[config.mk]
export PLATFORM = ihp-sg13g2
export DESIGN_NAME = if_prefetch_buf
export DESIGN_NICKNAME = d
export VERILOG_FILES = /design/src/rtl/if_prefetch_buf_pkg.sv /design/src/rtl/if_prefetch_buf_fifo.sv /design/src/rtl/if_prefetch_buf.sv
export SDC_FILE = /design/constraint.sdc
export NUM_CORES = 1
export LEC_CHECK = 0
export ABC_AREA = 1
export BUFFER_PORTS_ARGS = -buffer_cell sg13g2_buf_2
export CORE_MARGIN = 22
export CORE_UTILIZATION = 40
export DETAILED_ROUTE_END_ITERATION = 10
export SLEW_MARGIN = 5
export SYNTH_ARGS = -nofsm -noshare
export SYNTH_HDL_FRONTEND = slang
export SYNTH_SLANG_ARGS = --single-unit
[constraint.sdc]
create_clock -name clk -period 2.3 [get_ports clk]
set_input_delay 0.46 -clock clk [delete_from_list [all_inputs] [get_ports clk]]
set_output_delay 0.46 -clock clk [all_outputs]
set_load 0.01 [all_outputs]
[src/rtl/if_prefetch_buf_pkg.sv]
// Shared types for the instruction prefetch buffer and its request/response
// interfaces to instruction memory.
package if_prefetch_buf_pkg;

  typedef struct packed {
    logic        req;
    logic [31:0] addr;
  } type_if2imem_s;

  typedef struct packed {
    logic        gnt;
    logic        rvalid;
    logic [31:0] rdata;
  } type_imem2if_s;

  typedef struct packed {
    logic [31:0] pc;
    logic [31:0] instr;
  } type_pf_entry_s;

  localparam logic [31:0] INSTR_NOP = 32'h0000_0013;

endpackage

[src/rtl/if_prefetch_buf_fifo.sv]
// Synchronous FIFO of prefetched {pc, instr} entries with flush.
// The head reads as zero while empty.
module pf_sync_fifo
  import if_prefetch_buf_pkg::*;
#(
  parameter int unsigned DEPTH = 4
) (
  input  logic                         clk,
  input  logic                         rst_n,
  input  logic                         clear,
  input  logic                         push,
  input  type_pf_entry_s               push_data,
  input  logic                         pop,
  output type_pf_entry_s               head,
  output logic                         valid,
  output logic [$clog2(DEPTH+1)-1:0]   count
);

  localparam int unsigned AW = $clog2(DEPTH);
  localparam int unsigned CW = $clog2(DEPTH+1);

  type_pf_entry_s  mem [DEPTH];
  logic [AW-1:0]   rd_ptr;
  logic [AW-1:0]   wr_ptr;
  logic            do_push;
  logic            do_pop;

  // A push into a full FIFO is accepted only when the head leaves in the same cycle.
  always_comb begin
    do_pop  = pop && (count != '0);
    do_push = push && ((count != CW'(DEPTH)) || do_pop);
    valid   = (count != '0);
    head    = valid ? mem[rd_ptr] : '0;
  end

  always_ff @(posedge clk) begin
    if (!rst_n || clear) begin
      rd_ptr <= '0;
      wr_ptr <= '0;
      count  <= '0;
    end else begin
      if (do_push) wr_ptr <= wr_ptr + AW'(1);
      if (do_pop)  rd_ptr <= rd_ptr + AW'(1);
      count <= count + CW'(do_push) - CW'(do_pop);
    end
  end

  always_ff @(posedge clk) begin
    if (do_push && !clear) mem[wr_ptr] <= push_data;
  end

endmodule

[src/rtl/if_prefetch_buf.sv]
// Instruction prefetch queue: issues sequential word fetches ahead of the core,
// buffers responses, and drops responses belonging to a redirected-away stream.
module if_prefetch_buf
  import if_prefetch_buf_pkg::*;
#(
  parameter int unsigned DEPTH           = 4,
  parameter int unsigned MAX_OUTSTANDING = 2,
  parameter logic [31:0] RESET_PC        = 32'h0000_0000
) (
  input  logic        clk,
  input  logic        rst_n,
  input  logic        redirect_i,
  input  logic [31:0] redirect_pc_i,
  input  logic        pf_ready_i,
  output logic        pf_valid_o,
  output logic [31:0] pf_instr_o,
  output logic [31:0] pf_pc_o,
  output logic        mem_req_o,
  output logic [31:0] mem_addr_o,
  input  logic        mem_gnt_i,
  input  logic        mem_rvalid_i,
  input  logic [31:0] mem_rdata_i
);

  localparam int unsigned OW = $clog2(MAX_OUTSTANDING+1);
  localparam int unsigned CW = $clog2(DEPTH+1);
  localparam int unsigned LW = CW + OW + 1;

  type_if2imem_s   imem_req;
  type_imem2if_s   imem_rsp;
  type_pf_entry_s  push_data;
  type_pf_entry_s  head;
  logic [31:0]     fetch_pc;
  logic [31:0]     resp_pc;
  logic [31:0]     redirect_pc;
  logic [OW-1:0]   outstanding;
  logic [OW-1:0]   outstanding_nxt;
  logic [OW-1:0]   discard;
  logic [CW-1:0]   count;
  logic [LW-1:0]   live;
  logic            run;
  logic            grant;
  logic            rvalid;
  logic            push;
  logic            head_valid;

  assign imem_rsp    = '{gnt: mem_gnt_i, rvalid: mem_rvalid_i, rdata: mem_rdata_i};
  assign redirect_pc = redirect_pc_i & 32'hFFFF_FFFC;

  // Space is reserved for every live (non-discarded) request so the FIFO cannot overflow.
  always_comb begin
    live            = LW'(count) + LW'(outstanding) - LW'(discard);
    imem_req.req    = run && !redirect_i && (live < LW'(DEPTH)) &&
                      (outstanding < OW'(MAX_OUTSTANDING));
    imem_req.addr   = fetch_pc;
    grant           = imem_req.req && imem_rsp.gnt;
    rvalid          = imem_rsp.rvalid && (outstanding != '0);
    push            = rvalid && (discard == '0) && !redirect_i;
    outstanding_nxt = outstanding + OW'(grant) - OW'(rvalid);
    push_data       = '{pc: resp_pc, instr: imem_rsp.rdata};
  end

  always_ff @(posedge clk) begin
    if (!rst_n) begin
      run         <= 1'b0;
      fetch_pc    <= RESET_PC;
      resp_pc     <= RESET_PC;
      outstanding <= '0;
      discard     <= '0;
    end else begin
      run         <= 1'b1;
      outstanding <= outstanding_nxt;
      if (redirect_i) begin
        fetch_pc <= redirect_pc;
        resp_pc  <= redirect_pc;
        discard  <= outstanding_nxt;
      end else begin
        if (grant) fetch_pc <= fetch_pc + 32'd4;
        if (push)  resp_pc  <= resp_pc + 32'd4;
        if (rvalid && (discard != '0)) discard <= discard - OW'(1);
      end
    end
  end

  always_ff @(posedge clk) begin
    if (rst_n) begin
      assert (!mem_rvalid_i || (outstanding != '0));
      assert (discard <= outstanding);
    end
  end

  pf_sync_fifo #(.DEPTH(DEPTH)) u_fifo (
    .clk       (clk),
    .rst_n     (rst_n),
    .clear     (redirect_i),
    .push      (push),
    .push_data (push_data),
    .pop       (pf_ready_i),
    .head      (head),
    .valid     (head_valid),
    .count     (count)
  );

  assign mem_req_o  = imem_req.req;
  assign mem_addr_o = imem_req.addr;
  assign pf_valid_o = head_valid;
  assign pf_pc_o    = head.pc;
  assign pf_instr_o = head.instr;

endmodule

# After elaboration in Yosys (flattened, before gate mapping)
# Memories as Yosys holds them, arrays and structs flattened. A register that Yosys moved wholly into a read port is not among the register bits.
# Index checks and enable logic that the tools add are counted.
[op_classes] n_addsub=11 eq_ne=1 reduce_logical=23 muxes=12 n_lt_le_gt_ge=2 bitwise_logic=1
[op_table] op="two-way mux 32 bit" n=4
[op_table] op="adder 32 x 3 -> 32 bit (second input constant)" n=2
[op_table] op="two-way mux 64 bit" n=1
[op_table] op="logical AND 1 bit" n=11
[op_table] op="nonzero test 2 bit" n=5
[op_table] op="two-way mux 2 bit" n=4
[op_table] op="< comparator 6 x 3 -> 1 bit (second input constant)" n=1
[op_table] op="subtractor 4 x 2 -> 5 bit" n=1
[op_table] op="adder 2 x 1 -> 2 bit (second input constant)" n=2
[op_table] op="adder 3 x 2 -> 4 bit" n=1
[op_table] op="adder 3 x 1 -> 3 bit" n=1
[op_table] op="two-way mux 1 bit" n=3
[op_table] op="!= test 3 bit (second input constant)" n=1
[op_table] op="nonzero test 3 bit" n=1
[op_table] op="subtractor 3 x 1 -> 3 bit" n=1
[op_table] op="adder 2 x 1 -> 2 bit" n=1
[op_table] op="zero test 1 bit" n=2
[op_table] op="zero test 2 bit" n=1
[op_table] op="logical OR 1 bit" n=2
[op_table] op="< comparator 2 bit (second input constant)" n=1
[op_table] op="OR reduction 2 bit" n=1
[op_table] op="subtractor 2 x 1 -> 2 bit" n=1
[op_table] op="subtractor 2 x 1 -> 2 bit (second input constant)" n=1
[op_table] op="NOT 1 bit" n=1
[totals] register_bits=76 mem_count=1 ram_bits=256
[memory_table] memory="u_fifo.mem" words=4 width=64 read_ports=1 rd_ports_with_merged_regs=1 wr=1 line="if_prefetch_buf_fifo.sv:22" source="type_pf_entry_s mem [DEPTH];"

# Depth between registers and ports, before layout
# Gate-level depths: netlist of run 1.
[depth] word_depth=9 ltp_mapped=25 ltp_nobuf=24

# Hierarchy
# From an unflattened synthesis of run 1, not the netlist that was laid out.
[hier_totals] cells_unflattened=1963 hier_area_um2=30983.5
[modules_own_cells] mod="pf_sync_fifo" cells_each=1457 instances=1 area_each_um2=23893.8 seq_area_each_um2=12982.0
[modules_own_cells] mod="if_prefetch_buf" cells_each=506 instances=1 area_each_um2=7089.6 seq_area_each_um2=3184.3

# Worst setup path after synthesis of run 1
# No wires, ideal clock.
[synth_path] path_kind="register to register" startpoint="register fetch_pc[2], in the netlist mem_addr_o[2]" endpoint="register fetch_pc[31], in the netlist mem_addr_o[31]" path_buffers=1 arrival_ns=2.299 setup_time_ns=0.126 slack_ns=-0.125 path_stages_with_launch=26 cell_sequence="dfrbpq_1 -> nand2_2 -> nor2b_2 -> nand2_1 -> nor2b_1 -> nand2_1 -> nor2b_2 -> nand2_1 -> nor2b_2 -> nand2_1 -> nor2b_2 -> nand2_1 -> nor2b_1 -> nand2_2 -> nor2_2 -> nand3_1 -> nor2_1 -> nand2_2 -> nor2_2 -> nand4_1 -> buf_2 -> nor3_2 -> nand3_1 -> nand2b_1 -> nand3_1 -> a21oi_1"
[synth_via] elab_chain_len=3
[synth_lines] element="start: declaration" line="if_prefetch_buf.sv:33" source="logic [31:0] fetch_pc;"
[synth_lines] element="start signal: assignment" line="if_prefetch_buf.sv:74" source="fetch_pc <= redirect_pc;"
[synth_lines] element="start signal: assignment" line="if_prefetch_buf.sv:78" source="if (grant) fetch_pc <= fetch_pc + 32'd4;"
[synth_lines] element="adder 32 x 3 -> 32 bit" line="if_prefetch_buf.sv:78"
[synth_lines] element="two-way mux 32 bit" line="if_prefetch_buf.sv:78"
[synth_lines] element="two-way mux 32 bit" line="if_prefetch_buf.sv:73" source="if (redirect_i) begin"
# No other way between the ends. The select of a mux whose other input is x is not followed.
# A chain may end at the register's enable or synchronous reset.

# Worst setup path after layout of run 1
[layout_path] startpoint="register fetch_pc[2], in the netlist mem_addr_o[2]" endpoint="register fetch_pc[27], in the netlist mem_addr_o[27]"
# Same word-level chain as after synthesis.

==> results of run 1 <==
critical path, stage by stage (launching register included):
cell and delay (ns):
dfrbpq_2 0.19, nand2_2 0.06, nor2b_2 0.07, nand2_2 0.07, nor2b_2 0.07, nand2_2 0.06, nor2b_2 0.08, nand2_2 0.08
nor2b_2 0.07, nand2_2 0.06, nor2b_2 0.06, nand2_2 0.06, nor2b_2 0.06, nand2_2 0.06, nor2_2 0.08, nand3_1 0.12
nor2_2 0.10, nand2_2 0.08, nor2_2 0.07, nand4_1 0.15, buf_2 0.14, nand2b_2 0.13, o21ai_1 0.12, nand3_1 0.10
a21oi_1 0.07
metrics by stage:
stage                     utilization [%]  setup WS, ns  TNS, ns  hold WS (ns)
final                                51.6       -0.0247  -0.0775         0.285
after global routing                 51.6        -0.265    -2.44         0.295
after CTS                            51.3       -0.0701   -0.212         0.287
after detailed placement             47.3       -0.0696   -0.221         0.279
after global placement               47.3       -0.0137  -0.0137         0.275
after floorplan                         -      0.000991        0         0.266
worst paths after layout:
| check | startpoint | to | slack [ns] | cells past startpoint |
|---|---|---|---|---|
| worst max-delay path | mem_addr_o[2]$_SDFFE_PN0P_ | mem_addr_o[27]$_SDFFE_PN0P_ | -0.02 | 24 |
| worst min-delay path | u_fifo.mem[1][3]$_DFFE_PP_ | u_fifo.mem[1][3]$_DFFE_PP_ | 0.28 | 2 |
| worst min register to register | u_fifo.mem[1][3]$_DFFE_PP_ | u_fifo.mem[1][3]$_DFFE_PP_ | 0.28 | 2 |
| worst max register to register | mem_addr_o[2]$_SDFFE_PN0P_ | mem_addr_o[27]$_SDFFE_PN0P_ | -0.02 | 24 |
what timing repair did:
item                                    in CTS  in global routing
pin swaps                                   12                 27
gates resized for setup                      6                 29
endpoints found under the setup margin       8                 34
setup buffers                               50                 20
per-layer routing:
| layer | share of wire [%] | vias up | global-route usage, % |
|---|---|---|---|
| Metal5 | 0 | - | 0 |
| Metal3 | 47 | 216 | 13.5 |
| Metal2 | 51 | 6283 | 18.1 |
| Metal4 | 2.0 | 0 | 0.136 |
| Metal1 | - | 7615 | - |
area by class of cell:
cell class / count / area share [%]
flip-flops and latches: 322 / 43.2
multi-input cells: 1244 / 30.3
repair buffers: 461 / 10.6
clock buffers: 58 / 6.66
tie cells: 326 / 6.47
inverters: 179 / 2.73
cells in the mapped netlist:
master	number	area, µm²
o21ai_1	353	3200
nand2b_1	136	1230
nand2_1	308	2240
a221oi_1	14	203
xnor2_1	11	160
a21o_1	2	25.4
xor2_1	8	116
nor4_1	1	10.9
nand2_2	4	43.5
inv_1	176	958
inv_4	1	10.9
and2_1	4	36.3
a22oi_1	40	434
dfrbpq_1	322	15800
buf_2	3	27.2
nor3_1	11	99.8
inv_2	2	14.5
nand4_1	9	98.0
tiehi	1	7.26
nor2b_2	4	50.8
nor2b_1	3	27.2
nor2_2	3	32.7
nor2_1	37	269
a21oi_1	192	1740
nor3_2	7	114
tielo	1	7.26
buf_1	133	965
nand3_1	97	880
cells by family after synthesis:
logic type | Yosys count | synth area share (%)
AO/OA/AOI/OAI | 601 | 19.5
AND/OR/NAND/NOR | 624 | 17.8
other | 2 | 0.0504
XOR/XNOR | 19 | 0.958
flip-flops | 322 | 54.8
buffers and inverters | 315 | 6.87
registers in the layout, summed over array words and instances (netlist names), named ones only:
register / count
outstanding: 2
run: 1
u_fifo.count: 3
u_fifo.mem: 248
mem_addr_o: 30
u_fifo.wr_ptr: 2
discard: 2
resp_pc: 30
u_fifo.rd_ptr: 2
power by group through the flow:
stage / combinational (mW) / sequential [mW] / clock, mW
finish: 0.984 / 8.38 / 5.07
global route: 1.13 / 8.41 / 5.34
CTS: 0.973 / 8.38 / 5.14
detailed placement: 0.963 / 8.44 / 0
global placement: 0.938 / 8.43 / 0
floorplan: 0.694 / 8.40 / 0
==> flow_summary.yaml, run 1 <==
clock_tree:
  numCtsBuffers: 50
  cts_hold_buf: 0
  clock_path_buffers: 3
  cts_sinks: 322
  htree_levels: 3
  clk_latency_ns: 0.33
  cts_tree: "built"
  path_clk_slew_ns: 0.03
  root_buffer: "buf_8"
sta:
  worst_pin_slew_ns: 0.357
  relSlewSlack_pct: 85.8
  hold_viol: 0
  maxSlewViolCount: 0
  drv_fanout: 0
  rsz0062_at_grt: "true"
  period_needed_ns: 2.32
  finClkSkew_ns: 0.00700
  finalCritPeriodShare_pct: 101
  timing.final.ws_setup_ns: -0.0247
  fmax_mhz: 430
  setup_viol: 5
routing:
  routed_wl_mm: 59.1
  drtAntennaViolNets: 0
  wl_per_cell_um: 22.8
  wl_metal2_mm: 30.0
  route.detailed.drc: 0
  detail_route.vias_per_cell: 5.45
  vias: 14114
  metal3_length_mm: 28.0
  first_pass_iters: 4
  first_iter_violations: 644
  metal4_length_mm: 1.20
floorplanning:
  fp.dieH_um: 312
  start_util_pct: 40.6
  core_area_mm2: 0.0709
  die_area_mm2: 0.0975
  pin_count: 168
  fp.dieW_um: 312
  tapCellCount: 0
  rows: 70
synthesis:
  syn_inst: 1883
  synth_warnings: 1
  avgSynthCellArea_um2: 15.3
  synth-seq-area-share_pct: 54.8
  ys_ff_latch: 322
  synth.distinct_cells: 28
  synth.cell_area_mm2: 0.0288
run:
  cap_violations: 0
power_and_ir_drop:
  p_leak_nw: 2320
  power_density_mw_per_mm2: 395
  netSwitchingFraction_pct: 16.8
  combPwrFrac_pct: 6.8
  power_frac_clock_pct: 35.1
  seq_power_share_pct: 58.1
  p_int_mw: 12.0
  vdd_drop_max_uv: 11200
  power_switching_mw: 2.42
  power_mw: 14.4
final_layout:
  fin_nets: 2654
  final_common_cell: "o21ai_1"
  multi_input_area_mm2: 0.0111
  regArea_mm2: 0.0158
  final_cell_count_no_fill: 2590
  mostFrequentLayoutCells: "o21ai_1, tiehi, dfrbpq_1"
  synthToLayoutAreaGrowth_pct: 27.0
  n_fill_cell: 4108
  num_antenna_cells: 0
  finalInstanceArea_mm2: 0.0365
  drive_gt1_share_pct: 11.8
place:
  place.gp.congestion: 0.535
  placedCellCount: 2476
  dp_hpwl_mm: 44.5
  placed_area_mm2: 0.0335
  portBuffers: 161
critical_path:
  cp.arrival_ns: 2.53
  worstSetupStartpointType: "flip-flop"
  path_class: "flip-flop to flip-flop"
  end_kind: "flip-flop"
  worstPathRequired_ns: 2.50
  cp_max_fo: 4
global_routing:
  grt_usage_pct: 7.84
  grt_pass1_vias: 14404
  grt_max_degree: 9
  antenna_found_initial: 0
  grt_pass1_wl_mm: 92.8
  gr-total-overflow: 0
run_status:
  status: "complete, but fails checks"
  violations: "setup timing"
worst_hold_path:
  min_path_type: "flip-flop to flip-flop"
(Power assumes the default switching activity.)
==> run 2, diff against run 1 <==
--- a/config.mk
+++ b/config.mk
@@ -8,8 +8,9 @@
 export ABC_AREA = 1
 export BUFFER_PORTS_ARGS = -buffer_cell sg13g2_buf_2
 export CORE_MARGIN = 22
-export CORE_UTILIZATION = 40
+export CORE_UTILIZATION = 53
 export DETAILED_ROUTE_END_ITERATION = 10
+export PLACE_DENSITY = 0.78
 export SLEW_MARGIN = 5
 export SYNTH_ARGS = -nofsm -noshare
 export SYNTH_HDL_FRONTEND = slang
==> flow_summary.yaml, run 2 (synthesis results as in run 1) <==
run_status:
  violations: "setup timing"
  status: "complete, but fails checks"
critical_path:
  cpPeakStageDelay_ns: 0.20
  crit_path_top_delay_cell: "nand4_1"
  critPathBufInv: 3
  cpMostUsedCell: "nor3_2"
  cp_max_fo: 5
  worstPathRequired_ns: 2.49
  end_kind: "flip-flop"
  cp.arrival_ns: 2.59
  path_delay_family: "simple AND/OR/NAND/NOR gates"
  path_class: "flip-flop to flip-flop"
  worstSetupStartpointType: "flip-flop"
  worstPathCellList: "nand2_2 -> nor3_2 -> nand4_1 -> nor3_2 -> nand4_1 -> nor3_2 -> nand4_1 -> buf_1 -> nor3_2 -> nand4_1 -> nor3_2 -> nand3_1 -> buf_4 -> nor3_2 -> buf_1 -> nor2_1 -> o21ai_1 -> a21oi_1"
place:
  place.gp.congestion: 0.547
  place_ws_ns: -0.0993
  dp_hpwl_mm: 44.1
  portBuffers: 161
global_routing:
  grt_usage_pct: 9.71
  grt_max_degree: 9
  grtUsagemetal4_pct: 0.0506
  busiest_layer: "Metal2"
  gr-usage-metal2_pct: 24.1
  antenna_found_initial: 0
  gr-total-overflow: 0
  grt_pass1_wl_mm: 91.3
  grt_pass1_vias: 14269
  grtUsagemetal3_pct: 15.6
power_and_ir_drop:
  combPwrFrac_pct: 6.9
  power_density_mw_per_mm2: 397
  power_mw: 14.4
  netSwitchingFraction_pct: 16.7
  p_leak_nw: 1290
  seq_power_share_pct: 58.1
  power_frac_clock_pct: 35.0
  vdd_drop_max_uv: 13800
  power_switching_mw: 2.41
  p_int_mw: 12.0
sta:
  finClkSkew_ns: 0.0112
  maxSlewViolCount: 0
  relSlewSlack_pct: 87.2
  fin_hold_ws_ns: 0.285
  fmax_mhz: 416
  hold_viol: 0
  rsz0062_at_grt: "true"
  timing.final.ws_setup_ns: -0.106
  setup_viol: 3
  worst_pin_slew_ns: 0.321
  period_needed_ns: 2.41
  finalCritPeriodShare_pct: 105
  drv_fanout: 0
floorplanning:
  rows: 61
  die_area_mm2: 0.0767
  tapCellCount: 0
  start_util_pct: 53.6
  fp.dieH_um: 277
  core_area_mm2: 0.0537
  fp.dieW_um: 277
  pin_count: 168
routing:
  first_iter_violations: 735
  detail_route.vias_per_cell: 5.67
  routed_wl_mm: 58.3
  first_pass_iters: 7
  wl_per_cell_um: 22.8
  route.detailed.drc: 0
  drtAntennaViolNets: 0
  vias: 14492
final_layout:
  mostFrequentLayoutCells: "o21ai_1, tiehi, dfrbpq_1"
  largest_reg_flops: 248
  fin_nets: 2621
  drive_gt1_share_pct: 12.4
  final_common_cell: "o21ai_1"
  n_fill_cell: 2624
  multi_input_area_mm2: 0.0111
  regMostFlops: "u_fifo.mem"
  synthToLayoutAreaGrowth_pct: 26.1
  regArea_mm2: 0.0158
  num_antenna_cells: 0
clock_tree:
  numCtsBuffers: 50
  path_clk_slew_ns: 0.03
  htree_levels: 3
  clk_latency_ns: 0.32
  cts_tree: "built"
  cts_hold_buf: 0
  clock_path_buffers: 3
  cts_sinks: 322
  root_buffer: "buf_8"
run:
  cap_violations: 0
worst_hold_path:
  min_path_type: "flip-flop to flip-flop"
[run 2: changes by cell type in the layout (fill, tap and decap cells not counted), moves of 2 or more]
cell      previous run  this run
dfrbpq_2             4         2
dfrbpq_1           318       320
nand2_1            300       302
buf_2              183       196
buf_1              261       209
buf_4                9        21
nand2_2             12        10
buf_8               17        11
a21oi_2              3         0
a21oi_1            189       192
[run 2: metrics by stage]
stage               TNS (ns)  utilization, %  instances  area (µm²)
finish                -0.263            67.6       2557       36300
global route           -2.15            67.6       2557       36300
CTS                 -0.00211            67.4       2546       36200
detailed placement    -0.375            62.5       2466       33600
global placement     -0.0211            62.5       2466       33600
floorplan                  0               -       2207       31100
[run 2: worst paths after layout]
kind,start,end,slack (ns),depth (start not counted)
max,resp_pc[3]$_SDFFE_PN0P_,resp_pc[29]$_SDFFE_PN0P_,-0.11,18
min,u_fifo.mem[1][26]$_DFFE_PP_,u_fifo.mem[1][26]$_DFFE_PP_,0.28,2
max reg2reg,resp_pc[3]$_SDFFE_PN0P_,resp_pc[29]$_SDFFE_PN0P_,-0.11,18
min reg2reg,u_fifo.mem[1][26]$_DFFE_PP_,u_fifo.mem[1][26]$_DFFE_PP_,0.28,2
[run 2: power groups by stage]
stage	Sequential [mW]	Combinational (mW)	Clock, mW
3_3_place_gp	8.42	0.924	0
6_report	8.38	0.994	5.04
2_1_floorplan	8.40	0.694	0
3_5_place_dp	8.44	0.964	0
5_1_grt	8.41	1.12	5.27
4_1_cts	8.38	0.977	5.09
[run 2: metal layers]
layer,vias up,wire [µm]
Metal5,-,50
Metal4,4,2020
Metal3,418,25800
Metal2,6530,30400
Metal1,7540,-
[run 2: cell type report]
class                   count  share of cell area [%]
clock buffers              58                    6.71
inverters                 179                    2.73
multi-input cells        1244                    30.5
flip-flops and latches    322                    43.5
tie cells                 326                    6.52
repair buffers            428                    10.1
[run 2: what timing repair did]
action | in CTS | in global routing
setup buffers | 22 | 17
resized for setup | 3 | 13
endpoints found under the setup margin | 9 | 18
gates cloned | 0 | 0
pin swaps | 4 | 12
[run 2: worst register-to-register path: stages, from the launching register on]
cell and delay [ns]:
dfrbpq_1 0.18, nand2_2 0.06, nor3_2 0.09, nand4_1 0.19
nor3_2 0.11, nand4_1 0.16, nor3_2 0.14, nand4_1 0.16
buf_1 0.11, nor3_2 0.10, nand4_1 0.20, nor3_2 0.15
nand3_1 0.10, buf_4 0.10, nor3_2 0.13, buf_1 0.12
nor2_1 0.04, o21ai_1 0.05, a21oi_1 0.07
==> run 3, diff against run 2 <==
--- a/config.mk
+++ b/config.mk
@@ -7,10 +7,12 @@
 export LEC_CHECK = 0
 export ABC_AREA = 1
 export BUFFER_PORTS_ARGS = -buffer_cell sg13g2_buf_2
+export CELL_PAD_IN_SITES_DETAIL_PLACEMENT = 1
+export CELL_PAD_IN_SITES_GLOBAL_PLACEMENT = 2
 export CORE_MARGIN = 22
-export CORE_UTILIZATION = 53
+export CORE_UTILIZATION = 35
 export DETAILED_ROUTE_END_ITERATION = 10
-export PLACE_DENSITY = 0.78
+export PLACE_DENSITY_LB_ADDON = 0.1
 export SLEW_MARGIN = 5
 export SYNTH_ARGS = -nofsm -noshare
 export SYNTH_HDL_FRONTEND = slang
==> flow_summary.yaml, run 3 (synthesis results as in run 1) <==
run_status:
  status: "complete, but fails checks"
  violations: "setup timing"
floorplanning:
  fp.dieW_um: 331
  die_area_mm2: 0.109
  start_util_pct: 35.4
  rows: 75
  fp.dieH_um: 331
  core_area_mm2: 0.0812
  tapCellCount: 0
  pin_count: 168
routing:
  wl_per_cell_um: 25.2
  drtAntennaViolNets: 0
  vias: 13994
  metal4_length_um: 569
  first_pass_iters: 6
  first_iter_violations: 481
  detail_route.vias_per_cell: 5.39
  metal3_length_mm: 29.4
  wl_metal2_mm: 35.5
  route.detailed.drc: 0
  highest_layer: "Metal4"
  routed_wl_mm: 65.5
final_layout:
  regMostFlops: "u_fifo.mem"
  drive_gt1_share_pct: 12.0
  largest_reg_flops: 248
  num_antenna_cells: 0
  regArea_mm2: 0.0158
  multi_input_area_mm2: 0.0111
  n_fill_cell: 5748
  fin_nets: 2662
  synthToLayoutAreaGrowth_pct: 27.9
  mostFrequentLayoutCells: "o21ai_1, tiehi, dfrbpq_1"
  final_common_cell: "o21ai_1"
place:
  portBuffers: 161
  dp_hpwl_mm: 50.0
  place_ws_ns: -0.0899
  place.gp.congestion: 0.515
global_routing:
  antenna_found_initial: 0
  grt_pass1_wl_mm: 103
  grt_usage_pct: 7.88
  gr-total-overflow: 0
  grt_pass1_vias: 15414
  grt_max_degree: 9
worst_hold_path:
  min_from: "u_fifo.mem[1][11]$_DFFE_PP_"
  whs_endpoint: "u_fifo.mem[1][11]$_DFFE_PP_"
  hold_depth: 2
  min_path_type: "flip-flop to flip-flop"
sta:
  worst_pin_slew_ns: 0.304
  setup_viol: 5
  drv_fanout: 0
  fin_hold_ws_ns: 0.281
  finClkSkew_ns: 0.00784
  relSlewSlack_pct: 87.9
  period_needed_ns: 2.39
  fmax_mhz: 419
  timing.final.ws_setup_ns: -0.0874
  rsz0062_at_grt: "true"
  maxSlewViolCount: 0
  finalCritPeriodShare_pct: 104
  hold_viol: 0
  setup_tns_ns: -0.324
clock_tree:
  clk_latency_ns: 0.28
  clock_path_buffers: 3
  root_buffer: "buf_16"
  cts_sinks: 322
  cts_tree: "built"
  numCtsBuffers: 50
  htree_levels: 3
  path_clk_slew_ns: 0.02
run:
  cap_violations: 0
power_and_ir_drop:
  combPwrFrac_pct: 6.7
  p_leak_nw: 2720
  vdd_drop_max_uv: 8700
  seq_power_share_pct: 56.4
  netSwitchingFraction_pct: 17.1
  power_density_mw_per_mm2: 403
  power_switching_mw: 2.54
  power_frac_clock_pct: 36.8
  p_int_mw: 12.3
critical_path:
  end_kind: "flip-flop"
  cp.arrival_ns: 2.54
  critPathLaunch: "resp_pc[2]$_SDFFE_PN0P_"
  rr_startpoint: "resp_pc[2]$_SDFFE_PN0P_"
  path_class: "flip-flop to flip-flop"
  worstPathRequired_ns: 2.46
  reg2regPathDepth: 18
  rrSetupSlack_ns: -0.09
  r2r_end: "resp_pc[30]$_SDFFE_PN0P_"
  worstSetupStartpointType: "flip-flop"
  cp_max_fo: 4
==> run 3: power groups by stage <==
stage | combinational (mW) | clock [mW] | sequential (mW)
finish | 0.998 | 5.47 | 8.38
global route | 1.15 | 5.78 | 8.41
CTS | 1.00 | 5.57 | 8.38
detailed placement | 0.994 | 0 | 8.44
global placement | 0.966 | 0 | 8.43
floorplan | 0.694 | 0 | 8.40
==> run 3: worst max-delay path by stage <==
stage | endpoint | depth (start not counted)
3_3_place_gp | resp_pc[29]$_SDFFE_PN0P_ | 16
6_report | resp_pc[30]$_SDFFE_PN0P_ | 18
3_5_place_dp | resp_pc[30]$_SDFFE_PN0P_ | 16
4_1_cts | resp_pc[30]$_SDFFE_PN0P_ | 16
5_1_grt | resp_pc[29]$_SDFFE_PN0P_ | 18
2_1_floorplan | mem_addr_o[31]$_SDFFE_PN0P_ | 24
==> run 3: layout make-up <==
class	count	share of cell area, %
sequential	322	42.9
multi-input combinational	1244	30.1
timing repair buffer	469	10.8
clock buffer	58	7.15
tie	326	6.43
inverter	179	2.70
==> run 3: per-stage QoR <==
| stage | cell area, µm² | std cells | power [mW] | util [%] |
|---|---|---|---|---|
| 2_1_floorplan | 31100 | 2207 | 9.09 | - |
| 3_3_place_gp | 33700 | 2487 | 9.40 | 41.5 |
| 3_5_place_dp | 33700 | 2487 | 9.43 | 41.5 |
| 4_1_cts | 36800 | 2606 | 14.9 | 45.3 |
| 5_1_grt | 36800 | 2598 | 15.3 | 45.3 |
| 6_report | 36800 | 2598 | 14.8 | 45.3 |
==> run 3: metal layers <==
layer	track usage, %	vias to the layer above
Metal4	0.0904	0
Metal3	13.0	96
Metal2	19.0	6267
Metal1	-	7631
Metal5	0	-
==> run 3: worst max-delay path: stages, from the launching register on <==
cell and delay, ns:
dfrbpq_2 0.18, nand2_2 0.06, nor3_2 0.12, buf_1 0.09, nand4_1 0.15, nor3_2 0.13
nand4_1 0.18, nor3_2 0.13, nand4_1 0.18, nor3_2 0.14, nand4_1 0.11, buf_2 0.11
nor3_2 0.09, nand3_1 0.14, nor3_2 0.15, buf_2 0.12, a21oi_1 0.06, nand2_1 0.05
a21oi_1 0.05
==> run 3: repair_timing <==
action | in CTS | in global routing
gates resized for setup | 8 | 20
setup buffers | 61 | 36
pin swaps | 5 | 16
endpoints found under the setup margin | 9 | 22
hold buffers | 0 | 0
